The PDK used here is ASAP7 with modified .lib files: the timing, capacitance and power values were changed, while the .lef, .gds and wire RC files are unchanged. All results below are for the modified .lib, and differ from what the original PDK gives.

### config.mk
export PLATFORM = asap7
export DESIGN_NAME = slice_sequencer
export DESIGN_NICKNAME = d
export VERILOG_FILES = /design/src/rtl/seq_pkg.sv /design/src/rtl/slice_sequencer.sv
export SDC_FILE = /design/constraint.sdc
export NUM_CORES = 1
export LEC_CHECK = 0
export BUFFER_PORTS_ARGS = -buffer_cell BUFx4_ASAP7_75t_R
export CAP_MARGIN = 20
export CORE_MARGIN = 1
export CORE_UTILIZATION = 45
export CORNER = TC
export CTS_BUF_LIST = BUFx8_ASAP7_75t_R BUFx16f_ASAP7_75t_R
export CTS_CLUSTER_DIAMETER = 15
export DETAILED_ROUTE_END_ITERATION = 16
export PLACE_DENSITY = 0.72
export SLEW_MARGIN = 20
export SYNTH_ARGS = -nofsm -noshare
export SYNTH_HDL_FRONTEND = slang
export SYNTH_SLANG_ARGS = --single-unit
export TC_NLDM_LIB_FILES = /design/modified/asap7sc7p5t_AO_RVT_TT_nldm_211120.lib /design/modified/asap7sc7p5t_INVBUF_RVT_TT_nldm_220122.lib /design/modified/asap7sc7p5t_OA_RVT_TT_nldm_211120.lib /design/modified/asap7sc7p5t_SIMPLE_RVT_TT_nldm_211120.lib /design/modified/asap7sc7p5t_SEQ_RVT_TT_nldm_220123.lib
### constraint.sdc
# times in ps, capacitances in fF
create_clock -name clk_33 -period 350 [get_ports clk_33]
set_clock_uncertainty 15 [all_clocks]
set_input_delay 17.5 -clock clk_33 [delete_from_list [all_inputs] [get_ports clk_33]]
set_output_delay 17.5 -clock clk_33 [all_outputs]
set_load 0.5 [all_outputs]
### src/rtl/seq_pkg.sv
// Shared types and helpers for the column-multiplexed LED refresh sequencer.
package seq_pkg;

  typedef enum logic [1:0] {
    IDLE   = 2'd0,
    CONFIG = 2'd1,
    STREAM = 2'd2,
    BLANK  = 2'd3
  } seq_state_t;

  // Three colours per LED, POKER_MODE bits per colour, one LED per chain slot.
  function automatic int stream_cycles(input int poker_mode, input int led_per_driver);
    return 3 * led_per_driver * poker_mode;
  endfunction

  function automatic int max_int(input int a, input int b);
    return (a > b) ? a : b;
  endfunction

endpackage

### src/rtl/slice_sequencer.sv
// Column-multiplexed refresh scheduler: stream window, blanking with latch, config loads at slice boundaries.
// Optional build macro SEQ_SLICE_CNT_EN adds a free-running 16-bit slice counter output.
module slice_sequencer
  import seq_pkg::*;
#(
  parameter int POKER_MODE      = 9,
  parameter int LED_PER_DRIVER  = 16,
  parameter int MUX_COUNT       = 8,
  parameter int BLANKING_CYCLES = 72
) (
  input  logic                         clk_33,
  input  logic                         rst,
  input  logic                         enable,
  input  logic                         new_configuration_ready,
  input  logic                         config_done,
  output logic                         config_load,
  output logic                         driver_ready,
  output logic                         lat,
  output logic [MUX_COUNT-1:0]         mux_en,
  output logic [$clog2(MUX_COUNT)-1:0] mul_idx,
  output logic                         slice_start
`ifdef SEQ_SLICE_CNT_EN
  ,
  output logic [15:0]                  slice_cnt
`endif
);

  localparam int STREAM_CYCLES = stream_cycles(POKER_MODE, LED_PER_DRIVER);
  localparam int CNT_W         = $clog2(max_int(STREAM_CYCLES, BLANKING_CYCLES));
  localparam int IDX_W         = $clog2(MUX_COUNT);

  localparam logic [CNT_W-1:0] STREAM_LAST = CNT_W'(STREAM_CYCLES - 1);
  localparam logic [CNT_W-1:0] BLANK_LAST  = CNT_W'(BLANKING_CYCLES - 1);
  localparam logic [IDX_W-1:0] IDX_LAST    = IDX_W'(MUX_COUNT - 1);

  seq_state_t       state, state_next;
  logic [CNT_W-1:0] cnt, cnt_next;
  logic [IDX_W-1:0] mul_idx_next;
  logic             pending, pending_next;
  logic             stream_last, blank_last, slice_wrap;

  assign stream_last = (state == STREAM) && (cnt == STREAM_LAST);
  assign blank_last  = (state == BLANK)  && (cnt == BLANK_LAST);
  assign slice_wrap  = blank_last && (mul_idx == IDX_LAST);

  // A request arriving on the same cycle the drivers finish wins, so it is never lost.
  always_comb begin
    pending_next = pending;
    if (new_configuration_ready) begin
      pending_next = 1'b1;
    end else if ((state == CONFIG) && config_done) begin
      pending_next = 1'b0;
    end
  end

  // NOTE: every combinational output is given a default first so no path can infer a latch.
  always_comb begin
    state_next   = state;
    cnt_next     = cnt;
    mul_idx_next = mul_idx;
    case (state)
      IDLE: begin
        cnt_next = '0;
        if (pending) begin
          state_next = CONFIG;
        end else if (enable) begin
          state_next = STREAM;
        end
      end
      CONFIG: begin
        cnt_next = '0;
        if (config_done) begin
          state_next = enable ? STREAM : IDLE;
        end
      end
      STREAM: begin
        if (stream_last) begin
          state_next = BLANK;
          cnt_next   = '0;
        end else begin
          cnt_next = cnt + 1'b1;
        end
      end
      BLANK: begin
        if (blank_last) begin
          cnt_next = '0;
          if (mul_idx != IDX_LAST) begin
            mul_idx_next = mul_idx + 1'b1;
            state_next   = STREAM;
          end else begin
            // Slice boundary: the only point where a config load or a stop may happen.
            mul_idx_next = '0;
            if (pending) begin
              state_next = CONFIG;
            end else if (enable) begin
              state_next = STREAM;
            end else begin
              state_next = IDLE;
            end
          end
        end else begin
          cnt_next = cnt + 1'b1;
        end
      end
      default: begin
        state_next   = IDLE;
        cnt_next     = '0;
        mul_idx_next = '0;
      end
    endcase
  end

  // NOTE: sequential state uses non-blocking assignments so all registers update from pre-edge values.
  always_ff @(posedge clk_33) begin
    if (rst) begin
      state   <= IDLE;
      cnt     <= '0;
      mul_idx <= '0;
      pending <= 1'b0;
    end else begin
      state   <= state_next;
      cnt     <= cnt_next;
      mul_idx <= mul_idx_next;
      pending <= pending_next;
    end
  end

  // Moore decode from registered state only; no input reaches an output combinationally.
  always_comb begin
    config_load  = 1'b0;
    driver_ready = 1'b0;
    lat          = 1'b0;
    slice_start  = 1'b0;
    mux_en       = '0;
    case (state)
      CONFIG: config_load = 1'b1;
      STREAM: begin
        driver_ready = 1'b1;
        mux_en       = MUX_COUNT'(1) << mul_idx;
        slice_start  = (cnt == '0) && (mul_idx == '0);
      end
      BLANK:   lat = (cnt == '0);
      default: ;
    endcase
  end

`ifdef SEQ_SLICE_CNT_EN
  always_ff @(posedge clk_33) begin
    if (rst) begin
      slice_cnt <= '0;
    end else if (slice_wrap) begin
      slice_cnt <= slice_cnt + 16'd1;
    end
  end
`endif

endmodule

### asap7_excerpts/config.mk
# Some lines of asap7/config.mk
# A value set with ?= is a default, which the design's own settings replace.
export DONT_USE_CELLS          = *x1p*_ASAP7* *xp*_ASAP7*
export DONT_USE_CELLS          += SDF* ICG*
export IO_PLACER_H             ?= M4
export IO_PLACER_V             ?= M5
export PLACE_DENSITY ?= 0.60
export MIN_ROUTING_LAYER       ?= M2
export MIN_CLK_ROUTING_LAYER   ?= M4
export MAX_ROUTING_LAYER       ?= M7
### asap7_excerpts/tech.lef
# Some lines of asap7/lef/asap7_tech_1x_201209.lef
LAYER M1
  TYPE ROUTING ;
  DIRECTION VERTICAL ;
  PITCH 0.036 ;
  WIDTH 0.018 ;
END M1
LAYER M2
  TYPE ROUTING ;
  DIRECTION HORIZONTAL ;
  WIDTH 0.018 ;
  PITCH 0.045 0.036 ;
END M2
LAYER M3
  TYPE ROUTING ;
  DIRECTION VERTICAL ;
  PITCH 0.036 ;
  WIDTH 0.018 ;
END M3
LAYER M4
  TYPE ROUTING ;
  DIRECTION HORIZONTAL ;
  PITCH 0.048 ;
  WIDTH 0.024 ;
END M4
LAYER M5
  TYPE ROUTING ;
  DIRECTION VERTICAL ;
  PITCH 0.048 ;
  WIDTH 0.024 ;
END M5
LAYER M6
  TYPE ROUTING ;
  DIRECTION HORIZONTAL ;
  PITCH 0.064 ;
  WIDTH 0.032 ;
END M6
LAYER M7
  TYPE ROUTING ;
  DIRECTION VERTICAL ;
  PITCH 0.064 ;
  WIDTH 0.032 ;
  TYPE ROUTING ;
  DIRECTION VERTICAL ;
END M7
# Some lines of asap7/lef/asap7sc7p5t_28_R_1x_220121a.lef
SITE asap7sc7p5t
  CLASS CORE ;
  SIZE 0.054 BY 0.270 ;
END asap7sc7p5t
### asap7_excerpts/setRC.tcl
# Some lines of asap7/setRC.tcl
# kohm/um and fF/um, for estimates until the routed wires are extracted.
set_layer_rc -layer M2 -resistance 4.62311E-02 -capacitance 1.84542E-01
set_layer_rc -layer M3 -resistance 3.63251E-02 -capacitance 1.53955E-01
set_layer_rc -layer M4 -resistance 2.03083E-02 -capacitance 1.89434E-01
set_layer_rc -layer M5 -resistance 1.93005E-02 -capacitance 1.71593E-01
set_layer_rc -layer M6 -resistance 1.18619E-02 -capacitance 1.76146E-01
set_layer_rc -layer M7 -resistance 1.25311E-02 -capacitance 1.47030E-01
set_wire_rc -signal -resistance 3.23151E-02 -capacitance 1.73323E-01
set_wire_rc -clock -resistance 5.13971E-02 -capacitance 1.44549E-01
### asap7_excerpts/modified/cells.lib
/* Modified .lib (not the original ASAP7 values) */
/* An excerpt, not the whole library; the values are the modified ones that the flow read. Cells:
   for some kinds of gate, the type with the most instances after synthesis of run 1. It also covers
   part of the worst setup path after synthesis of run 1. Delay tables are given for some arcs of
   that path, cut to the rows and columns near its slews and loads. Further tables are examples,
   with their first few index points only. All files have the units and conditions of the first.
   Everything else is left out. */
/* /design/modified/asap7sc7p5t_AO_RVT_TT_nldm_211120.lib (modified) */
library (asap7sc7p5t_AO_RVT_TT_nldm_211120) {
  delay_model : table_lookup;
  capacitive_load_unit (1,ff);
  leakage_power_unit : "1pW";
  time_unit : "1ps";
  voltage_unit : "1V";
  nom_voltage : 0.7;
  lu_table_template (delay_template_7x7_x1) {
    variable_1 : input_net_transition;
    variable_2 : total_output_net_capacitance;
  }
  cell (AO21x1_ASAP7_75t_R) {
    area : 0.08748;
    leakage_power () {
      value : 319.106;
    }
    pin (Y) {
      direction : output;
      function : "(A1 * A2) + (B)";
      timing () {
        related_pin : "A1";
        timing_sense : positive_unate;
        timing_type : combinational;
        cell_rise (delay_template_7x7_x1) {
          index_1 ("5, 10, 20");
          index_2 ("0.72, 1.44");
          values ( \
            "16.8285, 20.1315", \
            "17.9467, 21.2481", \
            "20.0007, 23.3056" \
          );
        }
      }
    }
    pin (A1) {
      direction : input;
      capacitance : 0.695031;
      rise_capacitance : 0.695031;
      fall_capacitance : 0.684349;
    }
    pin (A2) {
      direction : input;
      capacitance : 0.712525;
      rise_capacitance : 0.712525;
      fall_capacitance : 0.712012;
    }
    pin (B) {
      direction : input;
      capacitance : 0.713421;
      rise_capacitance : 0.705637;
      fall_capacitance : 0.713421;
    }
  }
}
/* /design/modified/asap7sc7p5t_INVBUF_RVT_TT_nldm_220122.lib (modified) */
library (asap7sc7p5t_INVBUF_RVT_TT_nldm_211120) {
  lu_table_template (delay_template_7x7_x1) {
    variable_1 : input_net_transition;
    variable_2 : total_output_net_capacitance;
  }
  cell (BUFx3_ASAP7_75t_R) {
    area : 0.08748;
    leakage_power () {
      value : 317.186;
    }
    pin (Y) {
      direction : output;
      function : "A";
      timing () {
        related_pin : "A";
        timing_sense : positive_unate;
        timing_type : combinational;
        cell_fall (delay_template_7x7_x1) {
          index_1 ("10, 20, 40, 80");
          index_2 ("2.88, 5.76");
          values ( \
            "34.7572, 41.1069", \
            "40.9595, 47.274", \
            "51.6423, 58.1663", \
            "66.4298, 73.3343" \
          );
        }
      }
    }
    pin (A) {
      direction : input;
      capacitance : 0.868834;
      rise_capacitance : 0.868834;
      fall_capacitance : 0.868801;
    }
  }
  cell (INVx1_ASAP7_75t_R) {
    area : 0.04374;
    leakage_power () {
      value : 140.687;
    }
    pin (Y) {
      direction : output;
      function : "!A";
      timing () {
        related_pin : "A";
        timing_sense : negative_unate;
        timing_type : combinational;
        cell_rise (delay_template_7x7_x1) {
          index_1 ("5, 10, 20");
          index_2 ("0.72, 1.44, 2.88");
          values ( \
            "8.63394, 12.3016, 19.4694", \
            "10.8742, 14.5199, 21.6411", \
            "14.4915, 19.0857, 26.4558" \
          );
        }
      }
    }
    pin (A) {
      direction : input;
      capacitance : 0.657124;
      rise_capacitance : 0.657124;
      fall_capacitance : 0.656826;
    }
  }
}
/* /design/modified/asap7sc7p5t_OA_RVT_TT_nldm_211120.lib (modified) */
library (asap7sc7p5t_OA_RVT_TT_nldm_211120) {
  lu_table_template (delay_template_7x7_x1) {
    variable_1 : input_net_transition;
    variable_2 : total_output_net_capacitance;
  }
  cell (OAI21x1_ASAP7_75t_R) {
    area : 0.11664;
    leakage_power () {
      value : 340.407;
    }
    pin (Y) {
      direction : output;
      function : "(!A1 * !A2) + (!B)";
      timing () {
        related_pin : "A1";
        timing_sense : negative_unate;
        timing_type : combinational;
        cell_rise (delay_template_7x7_x1) {
          index_1 ("5, 10, 20");
          index_2 ("0.72, 1.44, 2.88");
          values ( \
            "14.051, 17.9267, 25.6186", \
            "16.1141, 20.0287, 27.7692", \
            "20.3935, 24.5113, 32.2786" \
          );
        }
      }
    }
    pin (A1) {
      direction : input;
      capacitance : 1.45724;
      rise_capacitance : 1.45724;
      fall_capacitance : 1.43714;
    }
    pin (A2) {
      direction : input;
      capacitance : 1.24777;
      rise_capacitance : 1.24777;
      fall_capacitance : 1.24767;
    }
    pin (B) {
      direction : input;
      capacitance : 1.6384;
      rise_capacitance : 1.6356;
      fall_capacitance : 1.6384;
    }
  }
}
/* /design/modified/asap7sc7p5t_SIMPLE_RVT_TT_nldm_211120.lib (modified) */
library (asap7sc7p5t_SIMPLE_RVT_TT_nldm_211120) {
  lu_table_template (delay_template_7x7_x1) {
    variable_1 : input_net_transition;
    variable_2 : total_output_net_capacitance;
  }
  power_lut_template (power_template_7x7_x1) {
    variable_1 : input_transition_time;
    variable_2 : total_output_net_capacitance;
  }
  cell (AND3x1_ASAP7_75t_R) {
    area : 0.08748;
    leakage_power () {
      value : 156.178;
    }
    pin (Y) {
      direction : output;
      function : "(A * B * C)";
      timing () {
        related_pin : "A";
        timing_sense : positive_unate;
        timing_type : combinational;
        cell_rise (delay_template_7x7_x1) {
          index_1 ("5, 10, 20");
          index_2 ("0.72, 1.44");
          values ( \
            "25.1887, 29.5384", \
            "26.6789, 31.083", \
            "29.9749, 34.2524" \
          );
        }
      }
      internal_power () {
        related_pin : "C";
        rise_power (power_template_7x7_x1) {
          index_1 ("5, 10");
          index_2 ("0.72, 1.44");
          values ( \
            "0.0682664, 0.0712442", \
            "0.0660215, 0.0688629" \
          );
        }
      }
    }
    pin (A) {
      direction : input;
      capacitance : 0.607448;
      rise_capacitance : 0.606775;
      fall_capacitance : 0.607448;
    }
    pin (B) {
      direction : input;
      capacitance : 0.569605;
      rise_capacitance : 0.569605;
      fall_capacitance : 0.557334;
    }
    pin (C) {
      direction : input;
      capacitance : 0.568859;
      rise_capacitance : 0.568859;
      fall_capacitance : 0.555455;
    }
  }
  cell (NAND2x1_ASAP7_75t_R) {
    area : 0.08748;
    leakage_power () {
      value : 197.069;
    }
    pin (Y) {
      direction : output;
      function : "(!A) + (!B)";
      timing () {
        related_pin : "B";
        timing_sense : negative_unate;
        timing_type : combinational;
        cell_rise (delay_template_7x7_x1) {
          index_1 ("20, 40, 80");
          index_2 ("0.72, 1.44");
          values ( \
            "12.5099, 15.7731", \
            "16.7093, 21.1616", \
            "22.7035, 28.8547" \
          );
        }
      }
      internal_power () {
        related_pin : "B";
        rise_power (power_template_7x7_x1) {
          index_1 ("5, 10");
          index_2 ("0.72, 1.44");
          values ( \
            "0.151238, 0.157254", \
            "0.145288, 0.150002" \
          );
        }
      }
    }
    pin (A) {
      direction : input;
      capacitance : 1.15851;
      rise_capacitance : 1.15851;
      fall_capacitance : 1.11615;
    }
    pin (B) {
      direction : input;
      capacitance : 1.15869;
      rise_capacitance : 1.15695;
      fall_capacitance : 1.15869;
    }
  }
  cell (NOR2x1_ASAP7_75t_R) {
    area : 0.08748;
    leakage_power () {
      value : 137.045;
    }
    pin (Y) {
      direction : output;
      function : "(!A * !B)";
      timing () {
        related_pin : "A";
        timing_sense : negative_unate;
        timing_type : combinational;
        cell_rise (delay_template_7x7_x1) {
          index_1 ("5, 10, 20");
          index_2 ("0.72, 1.44");
          values ( \
            "16.5231, 21.5181", \
            "19.2, 24.2344", \
            "23.4502, 29.0521" \
          );
        }
      }
    }
    pin (A) {
      direction : input;
      capacitance : 1.46199;
      rise_capacitance : 1.40706;
      fall_capacitance : 1.46199;
    }
    pin (B) {
      direction : input;
      capacitance : 1.48508;
      rise_capacitance : 1.48508;
      fall_capacitance : 1.48148;
    }
  }
  cell (OR4x1_ASAP7_75t_R) {
    area : 0.10206;
    pin (Y) {
      direction : output;
      function : "(A) + (B) + (C) + (D)";
      timing () {
        related_pin : "D";
        timing_sense : positive_unate;
        timing_type : combinational;
        cell_fall (delay_template_7x7_x1) {
          index_1 ("20, 40");
          index_2 ("0.72, 1.44");
          values ( \
            "46.2723, 51.0449", \
            "50.2646, 55.0232" \
          );
        }
      }
    }
    pin (A) {
      direction : input;
      capacitance : 0.625984;
      rise_capacitance : 0.625984;
      fall_capacitance : 0.622123;
    }
    pin (B) {
      direction : input;
      capacitance : 0.579448;
      rise_capacitance : 0.568128;
      fall_capacitance : 0.579448;
    }
    pin (C) {
      direction : input;
      capacitance : 0.575166;
      rise_capacitance : 0.56388;
      fall_capacitance : 0.575166;
    }
    pin (D) {
      direction : input;
      capacitance : 0.595594;
      rise_capacitance : 0.582532;
      fall_capacitance : 0.595594;
    }
  }
  cell (OR5x1_ASAP7_75t_R) {
    area : 0.11664;
    leakage_power () {
      value : 118.306;
    }
    pin (Y) {
      direction : output;
      function : "(A) + (B) + (C) + (D) + (E)";
      timing () {
        related_pin : "E";
        timing_sense : positive_unate;
        timing_type : combinational;
        cell_fall (delay_template_7x7_x1) {
          index_1 ("10, 20, 40, 80");
          index_2 ("0.72, 1.44");
          values ( \
            "54.4402, 59.7297", \
            "56.6453, 61.9409", \
            "60.4251, 65.7367", \
            "66.0963, 71.5062" \
          );
        }
      }
    }
    pin (A) {
      direction : input;
      capacitance : 0.542494;
      rise_capacitance : 0.542494;
      fall_capacitance : 0.541062;
    }
    pin (B) {
      direction : input;
      capacitance : 0.49315;
      rise_capacitance : 0.481064;
      fall_capacitance : 0.49315;
    }
    pin (C) {
      direction : input;
      capacitance : 0.491406;
      rise_capacitance : 0.478973;
      fall_capacitance : 0.491406;
    }
    pin (D) {
      direction : input;
      capacitance : 0.492068;
      rise_capacitance : 0.479893;
      fall_capacitance : 0.492068;
    }
    pin (E) {
      direction : input;
      capacitance : 0.531241;
      rise_capacitance : 0.518184;
      fall_capacitance : 0.531241;
    }
  }
  cell (XOR2x2_ASAP7_75t_R) {
    area : 0.16038;
    leakage_power () {
      value : 543.2;
    }
    pin (Y) {
      direction : output;
      function : "(A * !B) + (!A * B)";
      timing () {
        related_pin : "A";
        timing_sense : positive_unate;
        timing_type : combinational;
        when : "!B";
        cell_rise (delay_template_7x7_x1) {
          index_1 ("5, 10");
          index_2 ("1.44, 2.88");
          values ( \
            "30.2365, 35.3645", \
            "31.8199, 36.9444" \
          );
        }
      }
    }
    pin (A) {
      direction : input;
      capacitance : 0.966879;
      rise_capacitance : 0.881104;
      fall_capacitance : 0.966879;
    }
    pin (B) {
      direction : input;
      capacitance : 1.02063;
      rise_capacitance : 1.02063;
      fall_capacitance : 1.01255;
    }
  }
}
/* /design/modified/asap7sc7p5t_SEQ_RVT_TT_nldm_220123.lib (modified) */
library (asap7sc7p5t_SEQ_RVT_TT_nldm_220123) {
  lu_table_template (delay_template_7x7) {
    variable_1 : input_net_transition;
    variable_2 : total_output_net_capacitance;
  }
  power_lut_template (passive_power_template_7x1) {
    variable_1 : input_transition_time;
  }
  cell (DFFHQNx1_ASAP7_75t_R) {
    area : 0.2916;
    leakage_power () {
      value : 333.119;
    }
    pin (QN) {
      direction : output;
      function : "IQN";
      timing () {
        related_pin : "CLK";
        timing_sense : non_unate;
        timing_type : rising_edge;
        cell_fall (delay_template_7x7) {
          index_1 ("5, 10");
          index_2 ("1.44, 2.88, 5.76");
          values ( \
            "74.4248, 86.649, 104.916", \
            "76.9788, 89.2042, 107.471" \
          );
        }
      }
    }
    pin (CLK) {
      direction : input;
      capacitance : 0.450999;
      rise_capacitance : 0.450744;
      fall_capacitance : 0.450999;
      internal_power () {
        when : "(!D * !QN)";
        fall_power (passive_power_template_7x1) {
          index_1 ("5, 10");
          values ( \
            "0.453331, 0.45062" \
          );
        }
      }
    }
    pin (D) {
      direction : input;
      capacitance : 0.530881;
      rise_capacitance : 0.530881;
      fall_capacitance : 0.527921;
    }
    ff (IQN,IQNN) {
      clocked_on : "CLK";
      next_state : "!D";
    }
  }
}
The following results are with the modified .lib, not the original.
==> Cells and area after synthesis of run 1, for the excerpt's cell types <==
{ "synth_cell_usage": {"columns": ["cell_type", "n", "area_um2"], "rows": [
  ["DFFHQNx1", 15, 4.374],
  ["AND3x1", 12, 1.050],
  ["NAND2x1", 10, 0.875],
  ["INVx1", 8, 0.350],
  ["OAI21x1", 5, 0.583],
  ["OR5x1", 5, 0.583],
  ["OR4x1", 4, 0.408],
  ["NOR2x1", 4, 0.350],
  ["XOR2x2", 2, 0.321],
  ["AO21x1", 2, 0.175],
  ["BUFx3", 2, 0.175],
  ["types not in the excerpt (17)", 36, 3.762],
  ["all cells", 105, 13.005]
]} }

==> Cell delays on the worst setup path before layout of run 1 <==
Ideal clock, no wire load.
{ "synth_path_start": {"path_kind": "register to register", "launch_clock_arrival_ps": 0.0} }
{ "synth_arcs": {"columns": ["cell_type", "arc", "edge_in_out", "input_transition_ps", "load_fF", "cell_delay_ps"], "rows": [
  ["DFFHQNx1", "CLK to QN", "rise to fall", 0.0, 5.68, 101.8],
  ["OR4x1", "B to Y", "fall to fall", 77.3, 1.13, 60.0],
  ["OR5x1", "E to Y", "fall to fall", 21.4, 0.87, 58.0],
  ["BUFx3", "A to Y", "fall to fall", 20.6, 5.36, 46.7],
  ["OR4x1", "D to Y", "fall to fall", 28.3, 1.16, 50.8],
  ["NAND2x1", "B to Y", "fall to rise", 20.4, 0.53, 11.7]
]} }
{ "synth_capture": {"arrival_ps": 329.2, "required_ps": 304.2, "slack_ps": -25.0} }

The following results are with the modified .lib, not the original.
==> results_dict.tcl, run 1 <==
set metrics [dict create \
    arrival_ps 356 \
    fmax_mhz 2570 \
    vdd_drop_max_mv 4.80 \
    syn-cell-area_um2 13.0 \
    synth-simple-area-share 0.415 \
    avgSynthCellArea_um2 0.124 \
    nNetsFinal 160 \
    status "complete, but fails checks" \
    clock_tree.root_cell "BUFx8" \
    vias 1128 \
    wl_m3_um 150 \
    start_kind "flop" \
    fin_setup_tns_ps -474 \
    final_cell_area_um2 19.3 \
    dpl_cell_area_um2 16.8 \
    yosysMostFrequentCell "DFFHQNx1" \
    cts_tree "built" \
    cap_violations 0 \
    initial_core_util 0.474 \
    core_um2 27.4 \
    clk_path_buf_depth 2 \
    ys_seq_elements 15 \
    p_total_uw 143 \
    grt_pass1_wl_um 463 \
    synthArstFlopShare 0 \
    power_density_nw_per_um2 7410 \
    rr_startpoint "state[1]" \
    h-tree-depth 1 \
    clock-sinks 15 \
    tightest_slew_ps 90.6 \
    yosysSeqAreaShare 0.336 \
    yosys_warnings 1 \
    synth_top_cell_area_share 0.336 \
    synth_cell_types 28 \
    synthTopCellsByCount "DFFHQNx1, AND3x1, NAND2x1" \
    m2_length_um 99 \
    timing.final.crit_share 1.11 \
    synthFlopType "DFFHQNx1" \
    die_x_um 7.38 \
    place_hpwl_um 209 \
    clk_latency_ps 78 \
    pre_cts_ws_ps -11.7 \
    relSlewSlack 0.717 \
    pin_count 20 \
    finalHoldViolCount 0 \
    drtPass1Iterations 2 \
    synth_compound_gate_area_share 0.145 \
    drv_slew 0 \
    rsz0062_at_grt "true" \
    place.gp.congestion 0.468 \
    min_from "new_configuration_ready" \
    drive_gt1_frac 0.526 \
    synthAdderAreaFrac 0 \
    critical_path_class "reg2out" \
    die_h_um 7.38 \
    drtIter0Drc 12 \
    drcViolationCount 0 \
    area_delta_synth_final_pct 48.2 \
    synth_xor_area_frac 0.0381 \
    wl_um 280 \
    post-route-min-period_ps 388 \
    setup_viol 21 \
    wire_per_inst_um 1.46 \
    fin_ws_ps -38.5 \
    synth_top_area_cell "DFFHQNx1" \
    drtAntennaViolNets 0 \
    hold_path_class "in2reg" \
    track_usage 0.0679 \
    num_rows 19 \
    p_leak_uw 0.0359 \
    worstSetupStartpoint "state[1]" \
    whs_ps 4.14 \
    portBuffers 19 \
    cts_buffers 3 \
    grt_pass1_vias 1086 \
    synth_comb_area_leader "simple AND/OR/NAND/NOR gates" \
    critPathMaxFanout 3 \
    grt_max_degree 10 \
    postSynthCellCount 105 \
    fp.dieArea_um2 54.4 \
    failed_checks "setup timing" \
    cp-end-kind "output pin" \
    overflow 0 \
    synth_area_leaders "DFFHQNx1, AND3x1, NAND2x1" \
    wl_m4_um 24 \
    antenna_cells 0 \
    path_clk_slew_ps 22 \
    required_ps 318 \
    vias_per_cell 5.88 \
    syn-num-nets 110 \
    top_layer "M5" \
]
flip-flops by register name, indices dropped and copies added (netlist names):
signal,flops
cnt,9
mul_idx,3
pending,1
state,2
kinds of logic (layout without fill, tap and decap cells):
family / count (synthesis) / after routing
DFF: 15 / 15
buffers and inverters: 14 / 63
AOI/OAI and AO/OA: 16 / 16
and+or+nand+nor: 57 / 57
xor gates and xnor gates: 3 / 3
per-layer routing:
| metal | vias up | track usage |
|---|---|---|
| M4 | 8 | 0.0184 |
| M7 | - | 0 |
| M5 | 0 | 0.0163 |
| M3 | 61 | 0.158 |
| M2 | 582 | 0.133 |
| M6 | 0 | 0 |
| M1 | 477 | - |
path summary, 6_finish.rpt:
kind            endpoint  slack [ps]  cells past startpoint
max          slice_start         -38                      5
min              pending           4                      3
max reg2reg   mul_idx[2]         -30                      5
min reg2reg       cnt[7]          97                      2
power by group:
group / switching [uW] / internal [uW] / leakage, uW
Sequential: 3.66 / 43.4 / 0.00534
Clock: 17.8 / 25.9 / 0.00118
Combinational: 25.3 / 26.7 / 0.0294
placed cells by master, fill, tap and decap left out, types with 2 or more instances in the layout:
master     n
AND2x2     7
AND3x1    12
AND4x1     7
AO21x1     2
BUFx2      7
BUFx3     22
BUFx4     13
BUFx4f     5
BUFx6f     3
BUFx8      3
DFFHQNx1   8
DFFHQNx2   7
INVx1      8
NAND2x1    9
NOR2x1     4
OA211x2    3
OAI21x1    5
OR2x2      2
OR3x1      3
OR4x1      4
OR5x1      4
XOR2x2     2
area by class of cell:
type | count | area, um^2
clock inverter | 1 | 0.0437
sequential | 15 | 4.48
tap | 38 | 1.11
inverter | 9 | 0.437
multi-input combinational | 76 | 7.90
timing repair buffer | 50 | 4.78
fill | 152 | 8.15
clock buffer | 3 | 0.525
metrics by stage:
step / cells / util
6_report: 192 / 0.703
5_1_grt: 192 / 0.703
4_1_cts: 188 / 0.686
3_5_place_dp: 169 / 0.611
3_3_place_gp: 169 / 0.611
2_1_floorplan: 105 / -
worst max-delay path, stage by stage, from the launching register on:
cell,delay [ps]
DFFHQNx2,102
INVx3,23
AND2x4,28
AND4x1,44
AND4x1,45
BUFx4f,36
repair_timing:
action,CTS,global route
endpoints found under the setup margin,18,21
pin swaps,9,2
setup buffers,9,4
endpoints found under the hold margin,6,0
hold buffers,6,0
gates cloned,0,0
gates resized for setup,14,4
Note: power is estimated with default switching activity, not from simulation.
==> run 2: changes to the inputs <==
- ABC_AREA: default -> 1
- CTS_CLUSTER_SIZE: default -> 40
- PLACE_DENSITY: 0.72 -> 0.71
The following results are with the modified .lib, not the original.
==> run 2 against run 1 <==
Compared with the run above:
- clock power about the same
- critical endpoint unchanged
- highest routed layer unchanged
- critical path type unchanged
- the run still ends with setup timing unresolved
- area after synthesis rose by 25%
- count of clock-buffer cells in the layout unchanged
==> results_dict.tcl, run 2 <==
set metrics [dict create \
    ys_seq_elements 15 \
    final_common_cell "BUFx3" \
    clk_latency_ps 78 \
    synth_cell_types 30 \
    num_rows 21 \
    area_delta_synth_final_pct 43.8 \
    portBuffers 19 \
    yosysSeqAreaShare 0.269 \
    grtUsagem2 0.136 \
    crit_chain "INVx3 > NAND2x2 > OR3x1 > OR3x1 > INVx2 > BUFx6f" \
    hold_path_class "in2reg" \
    arrival_ps 349 \
    slowest_delay_ps 94 \
    p_total_uw 241 \
    p_leak_uw 0.0501 \
    synthArstFlopShare 0 \
    pin_count 20 \
    vias 1376 \
    postSynthCellCount 148 \
    power_density_nw_per_um2 10300 \
    drtIter0Drc 17 \
    clock_tree.root_cell "BUFx8" \
    initial_core_util 0.483 \
    drcViolationCount 0 \
    drv_slew 0 \
    overflow 0 \
    yosysMostFrequentCell "INVx1" \
    critPathMaxFanout 6 \
    nNetsFinal 205 \
    synth_area_leaders "DFFHQNx1, OR3x1, NAND2x1" \
    core_um2 33.7 \
    busiest_layer "M3" \
    die_h_um 8.01 \
    cp-end-kind "output pin" \
    grt_max_degree 9 \
    fin_ws_ps -31.5 \
    wl_m3_um 183 \
    avgSynthCellArea_um2 0.110 \
    vdd_drop_max_mv 2.68 \
    synth_top_cell_area_share 0.269 \
    wl_m4_um 23 \
    grt_pass1_wl_um 564 \
    drtAntennaViolNets 0 \
    required_ps 318 \
    drive_gt1_frac 0.528 \
    failed_checks "setup timing" \
    cts_buffers 3 \
    fp.dieArea_um2 64.2 \
    final_cell_mix "BUFx3, OR3x1, INVx2, INVx1, NAND2x1" \
    vias_per_cell 5.71 \
    regMostFlops "cnt" \
    finalHoldViolCount 0 \
    drtPass1Iterations 3 \
    synthFlopType "DFFHQNx1" \
    die_x_um 8.01 \
    track_usage 0.0678 \
    whs_ps 3.78 \
    place.gp.congestion 0.488 \
    rsz0062_at_grt "true" \
    fmax_mhz 2620 \
    synthTopCellsByCount "INVx1, OR3x1, NAND2x1" \
    wire_per_inst_um 1.41 \
    relSlewSlack 0.617 \
    place_hpwl_um 250 \
    h-tree-depth 1 \
    path_clk_slew_ps 22 \
    syn-num-nets 153 \
    post-route-min-period_ps 382 \
    yosys_warnings 1 \
    crit_top_cell "OR3x1" \
    wl_um 339 \
    syn-cell-area_um2 16.3 \
    clock-sinks 15 \
    status "complete, but fails checks" \
    cts_tree "built" \
    grt_pass1_vias 1297 \
    grtUsagem4 0.0157 \
    critical_path_class "reg2out" \
    worst_path_dominant_cell_family "simple AND/OR/NAND/NOR gates" \
    m3_usage 0.150 \
    m2_length_um 122 \
    clk_path_buf_depth 2 \
    tightest_slew_ps 123 \
    largest_reg_flops 9 \
    synth_top_area_cell "DFFHQNx1" \
    setup_viol 15 \
    fin_cells 241 \
    antenna_cells 0 \
    dp.cells 213 \
    crit_path_top_delay_cell "DFFHQNx1" \
    start_kind "flop" \
    cap_violations 0 \
    reg_top3 "cnt x9, mul_idx x3, state x2" \
    crit_buf_inv 3 \
    timing.final.crit_share 1.09 \
]
[run 2: cell count changes after synthesis, sizes merged, moves of 5 or more]
cell   before  now
NAND2      10   21
OR3         3   22
AND4        8    2
AND3       12    2
AO21        2    7
AOI21       1   10
INV         9   40
[run 2: logic make-up after synthesis]
group,after synthesis,synth area share
buffers and inverters,43,0.143
DFF,15,0.269
AOI/OAI and AO/OA,27,0.197
and+or+nand+nor,63,0.391
[run 2: worst paths after layout]
| kind | end | cells after the start | from | slack (ps) |
|---|---|---|---|---|
| setup / recovery | slice_start | 6 | state[1] | -32 |
| hold reg to reg | cnt[1] | 2 | cnt[0] | 85 |
| setup reg to reg | cnt[6] | 9 | cnt[0] | -16 |
| hold / removal | cnt[0] | 4 | rst | 4 |
[run 2: area by class of cell]
| type | count | area (um^2) |
|---|---|---|
| clock buffers | 3 | 0.525 |
| clock inverters | 1 | 0.0437 |
| fillers | 182 | 10.3 |
| inverters | 40 | 2.25 |
| multi-input cells | 90 | 9.80 |
| flip-flops and latches | 15 | 4.40 |
| well taps | 42 | 1.22 |
| repair buffers | 50 | 5.16 |
[run 2: per-stage QoR]
step,area [um^2],worst slack [ps],setup TNS [ps],utilization
floorplan,16.3,10.8,0,-
global placement,19.7,16.0,0,0.586
detailed placement,19.7,5.85,0,0.586
CTS,22.6,-31.0,-205,0.672
global route,23.4,-41.0,-365,0.695
finish,23.4,-31.5,-217,0.695
[run 2: timing repair]
item / 4_1_cts / 5_1_grt
cloned: 0 / 0
endpoints found under the hold margin: 6 / 0
resized for setup: 34 / 7
pin swaps: 6 / 11
endpoints found under the setup margin: 11 / 22
setup buffers: 14 / 6
hold buffers: 4 / 0
[run 2: worst register-to-register path: stages (launching register included)]
cell	delay (ps)
DFFHQNx1	97
INVx2	23
BUFx3	41
AND2x4	29
NAND2x2	21
OAI21x1	34
NAND2x2	33
NAND2x2	16
AO21x2	32
INVx3	9
[run 2: power by group]
part	switching, uW	internal, uW	leakage, uW
Clock	17.6	25.9	0.00118
Sequential	6.99	47.0	0.00496
Combinational	81.3	62.0	0.0440
[run 2: routing by layer]
layer,share of wire,up-vias
M7,0,-
M6,0,0
M5,0.029,0
M4,0.068,15
M3,0.54,64
M2,0.36,725
M1,-,572
==> run 3: changes to the inputs <==
- CORE_ASPECT_RATIO: default -> 1.5
- HOLD_SLACK_MARGIN: default -> 10.0
The following results are with the modified .lib, not the original.
==> run 3 against run 2 <==
Compared with the run above:
- worst setup slack lost 2.1 ps
- combinational power is essentially flat
- clock power grew 2%
- sequential power grew 1%
- highest routed layer unchanged
- register-to-register slack gained 12 ps
- die area grew 0.76%
- flip-flop and latch count is the same
- largest power group unchanged
- non-clock buffer count shrank 2
- count of clock-buffer cells in the layout is the same
- the run still ends with setup timing unresolved
==> results_dict.tcl, run 3 (synthesis results as in run 2) <==
set metrics [dict create \
    status "complete, but fails checks" \
    failed_checks "setup timing" \
    cp-end-kind "output pin" \
    cts_buffers 3 \
    intPower_uw 133 \
    power_density_nw_per_um2 10100 \
    place.gp.congestion 0.486 \
    p_sw_frac 0.443 \
    track_usage 0.0658 \
    vias_per_cell 5.29 \
    die_x_um 6.91 \
    portBuffers 19 \
    rsz0062_at_grt "true" \
    largest_reg_flops 9 \
    drv_slew 0 \
    die_h_um 9.36 \
    critPathMaxFanout 6 \
    cts_tree "built" \
    pin_count 20 \
    fmax_mhz 2610 \
    worstSetupStartpoint "state[1]" \
    initial_core_util 0.477 \
    grt_pass1_wl_um 564 \
    pwr-share-clk 0.185 \
    fin_ws_ps -33.6 \
    vdd_drop_max_mv 4.33 \
    required_ps 318 \
    drtAntennaViolNets 0 \
    finalHoldViolCount 0 \
    clk_latency_ps 79 \
    cap_violations 0 \
    fin_setup_tns_ps -197 \
    overflow 0 \
    num_rows 26 \
    area_delta_synth_final_pct 45.1 \
    relSlewSlack 0.610 \
    grt_pass1_vias 1336 \
    drcViolationCount 0 \
    final_common_cell "OR3x1" \
    grt_max_degree 10 \
    slowest_delay_ps 95 \
    tightest_slew_ps 125 \
    core_um2 34.1 \
    drive_gt1_frac 0.543 \
    critical_path_class "reg2out" \
    fp.dieArea_um2 64.7 \
    pre_cts_ws_ps 7.69 \
    crit_top_cell "OR3x1" \
    place_hpwl_um 262 \
    regMostFlops "cnt" \
    setup_viol 11 \
    reg_top3 "cnt x9, mul_idx x3, state x2" \
    timing.final.crit_share 1.10 \
    wire_per_inst_um 1.32 \
    rr_startpoint "cnt[1]" \
    clk_path_buf_depth 2 \
    arrival_ps 351 \
    post-route-min-period_ps 384 \
    power_switching_uw 106 \
    p_leak_uw 0.0500 \
    clock-sinks 15 \
    crit_chain "INVx3 > NAND2x2 > OR3x1 > OR3x1 > INVx2 > BUFx6f" \
    nNetsFinal 203 \
    combPwrFrac 0.586 \
    min_from "rst" \
    worst_path_dominant_cell_family "simple AND/OR/NAND/NOR gates" \
    h-tree-depth 1 \
    seq_power_share 0.229 \
    start_kind "flop" \
    vias 1318 \
    crit_path_top_delay_cell "DFFHQNx1" \
    p_total_uw 239 \
    final_util 0.692 \
    clock_tree.root_cell "BUFx8" \
    path_clk_slew_ps 23 \
    drtIter0Drc 12 \
    hold_path_class "in2reg" \
    final_cell_mix "OR3x1, INVx2, BUFx3, NAND2x1" \
    drtPass1Iterations 2 \
    crit_buf_inv 3 \
    antenna_cells 0 \
    wl_um 329 \
]
[run 3: path summary, 6_finish.rpt]
path | slack (ps) | cells past startpoint | end
max | -34 | 6 | slice_start
min | 10 | 5 | cnt[1]
min reg2reg | 81 | 2 | cnt[1]
max reg2reg | -4 | 9 | cnt[6]
[run 3: final cells by class]
cell class | instances | area, um^2
clock buffers | 3 | 0.525
clock inverters | 1 | 0.0583
fillers | 177 | 10.5
inverters | 40 | 2.32
multi-input cells | 90 | 9.84
flip-flops and latches | 15 | 4.42
well taps | 52 | 1.52
repair buffers | 48 | 4.93
[run 3: power by group through the flow]
stage	Combinational [uW]	Clock [uW]	Sequential, uW
after floorplan	79.1	0	56.7
after global placement	106	0	56.1
after detailed placement	107	0	56.3
after CTS	130	45.3	54.7
after global routing	146	46.0	55.0
final	140	44.2	54.8
[run 3: metrics by stage]
stage                     area [um^2]  cells  hold WS, ps
after floorplan                  16.3    148        -7.42
after global placement           19.9    221         43.3
after detailed placement         19.9    221         43.9
after CTS                        22.5    242         11.1
after global routing             23.6    249         13.0
final                            23.6    249         10.4
[run 3: layer usage]
| metal | up-vias | GRT usage | wire (um) |
|---|---|---|---|
| M5 | 0 | 0.0174 | 5 |
| M3 | 44 | 0.157 | 190 |
| M7 | - | 0 | 0 |
| M4 | 6 | 0.0158 | 15 |
| M2 | 700 | 0.122 | 117 |
| M6 | 0 | 0 | 0 |
| M1 | 568 | - | - |
[run 3: worst reg2reg max path: stages (launching register included)]
cell      delay (ps)
DFFHQNx1          97
INVx2             19
BUFx3             37
AND2x4            28
NAND2x2           22
OAI21x1           35
NAND2x2           31
NAND2x2           16
AO21x2            32
INVx3              9
[run 3: repair_timing]
action,4_1_cts,5_1_grt
setup endpoints to repair,12,16
setup buffers,11,7
endpoints found under the hold margin,7,0
gates resized for setup,30,20
hold buffers,6,0
pin swaps,6,9
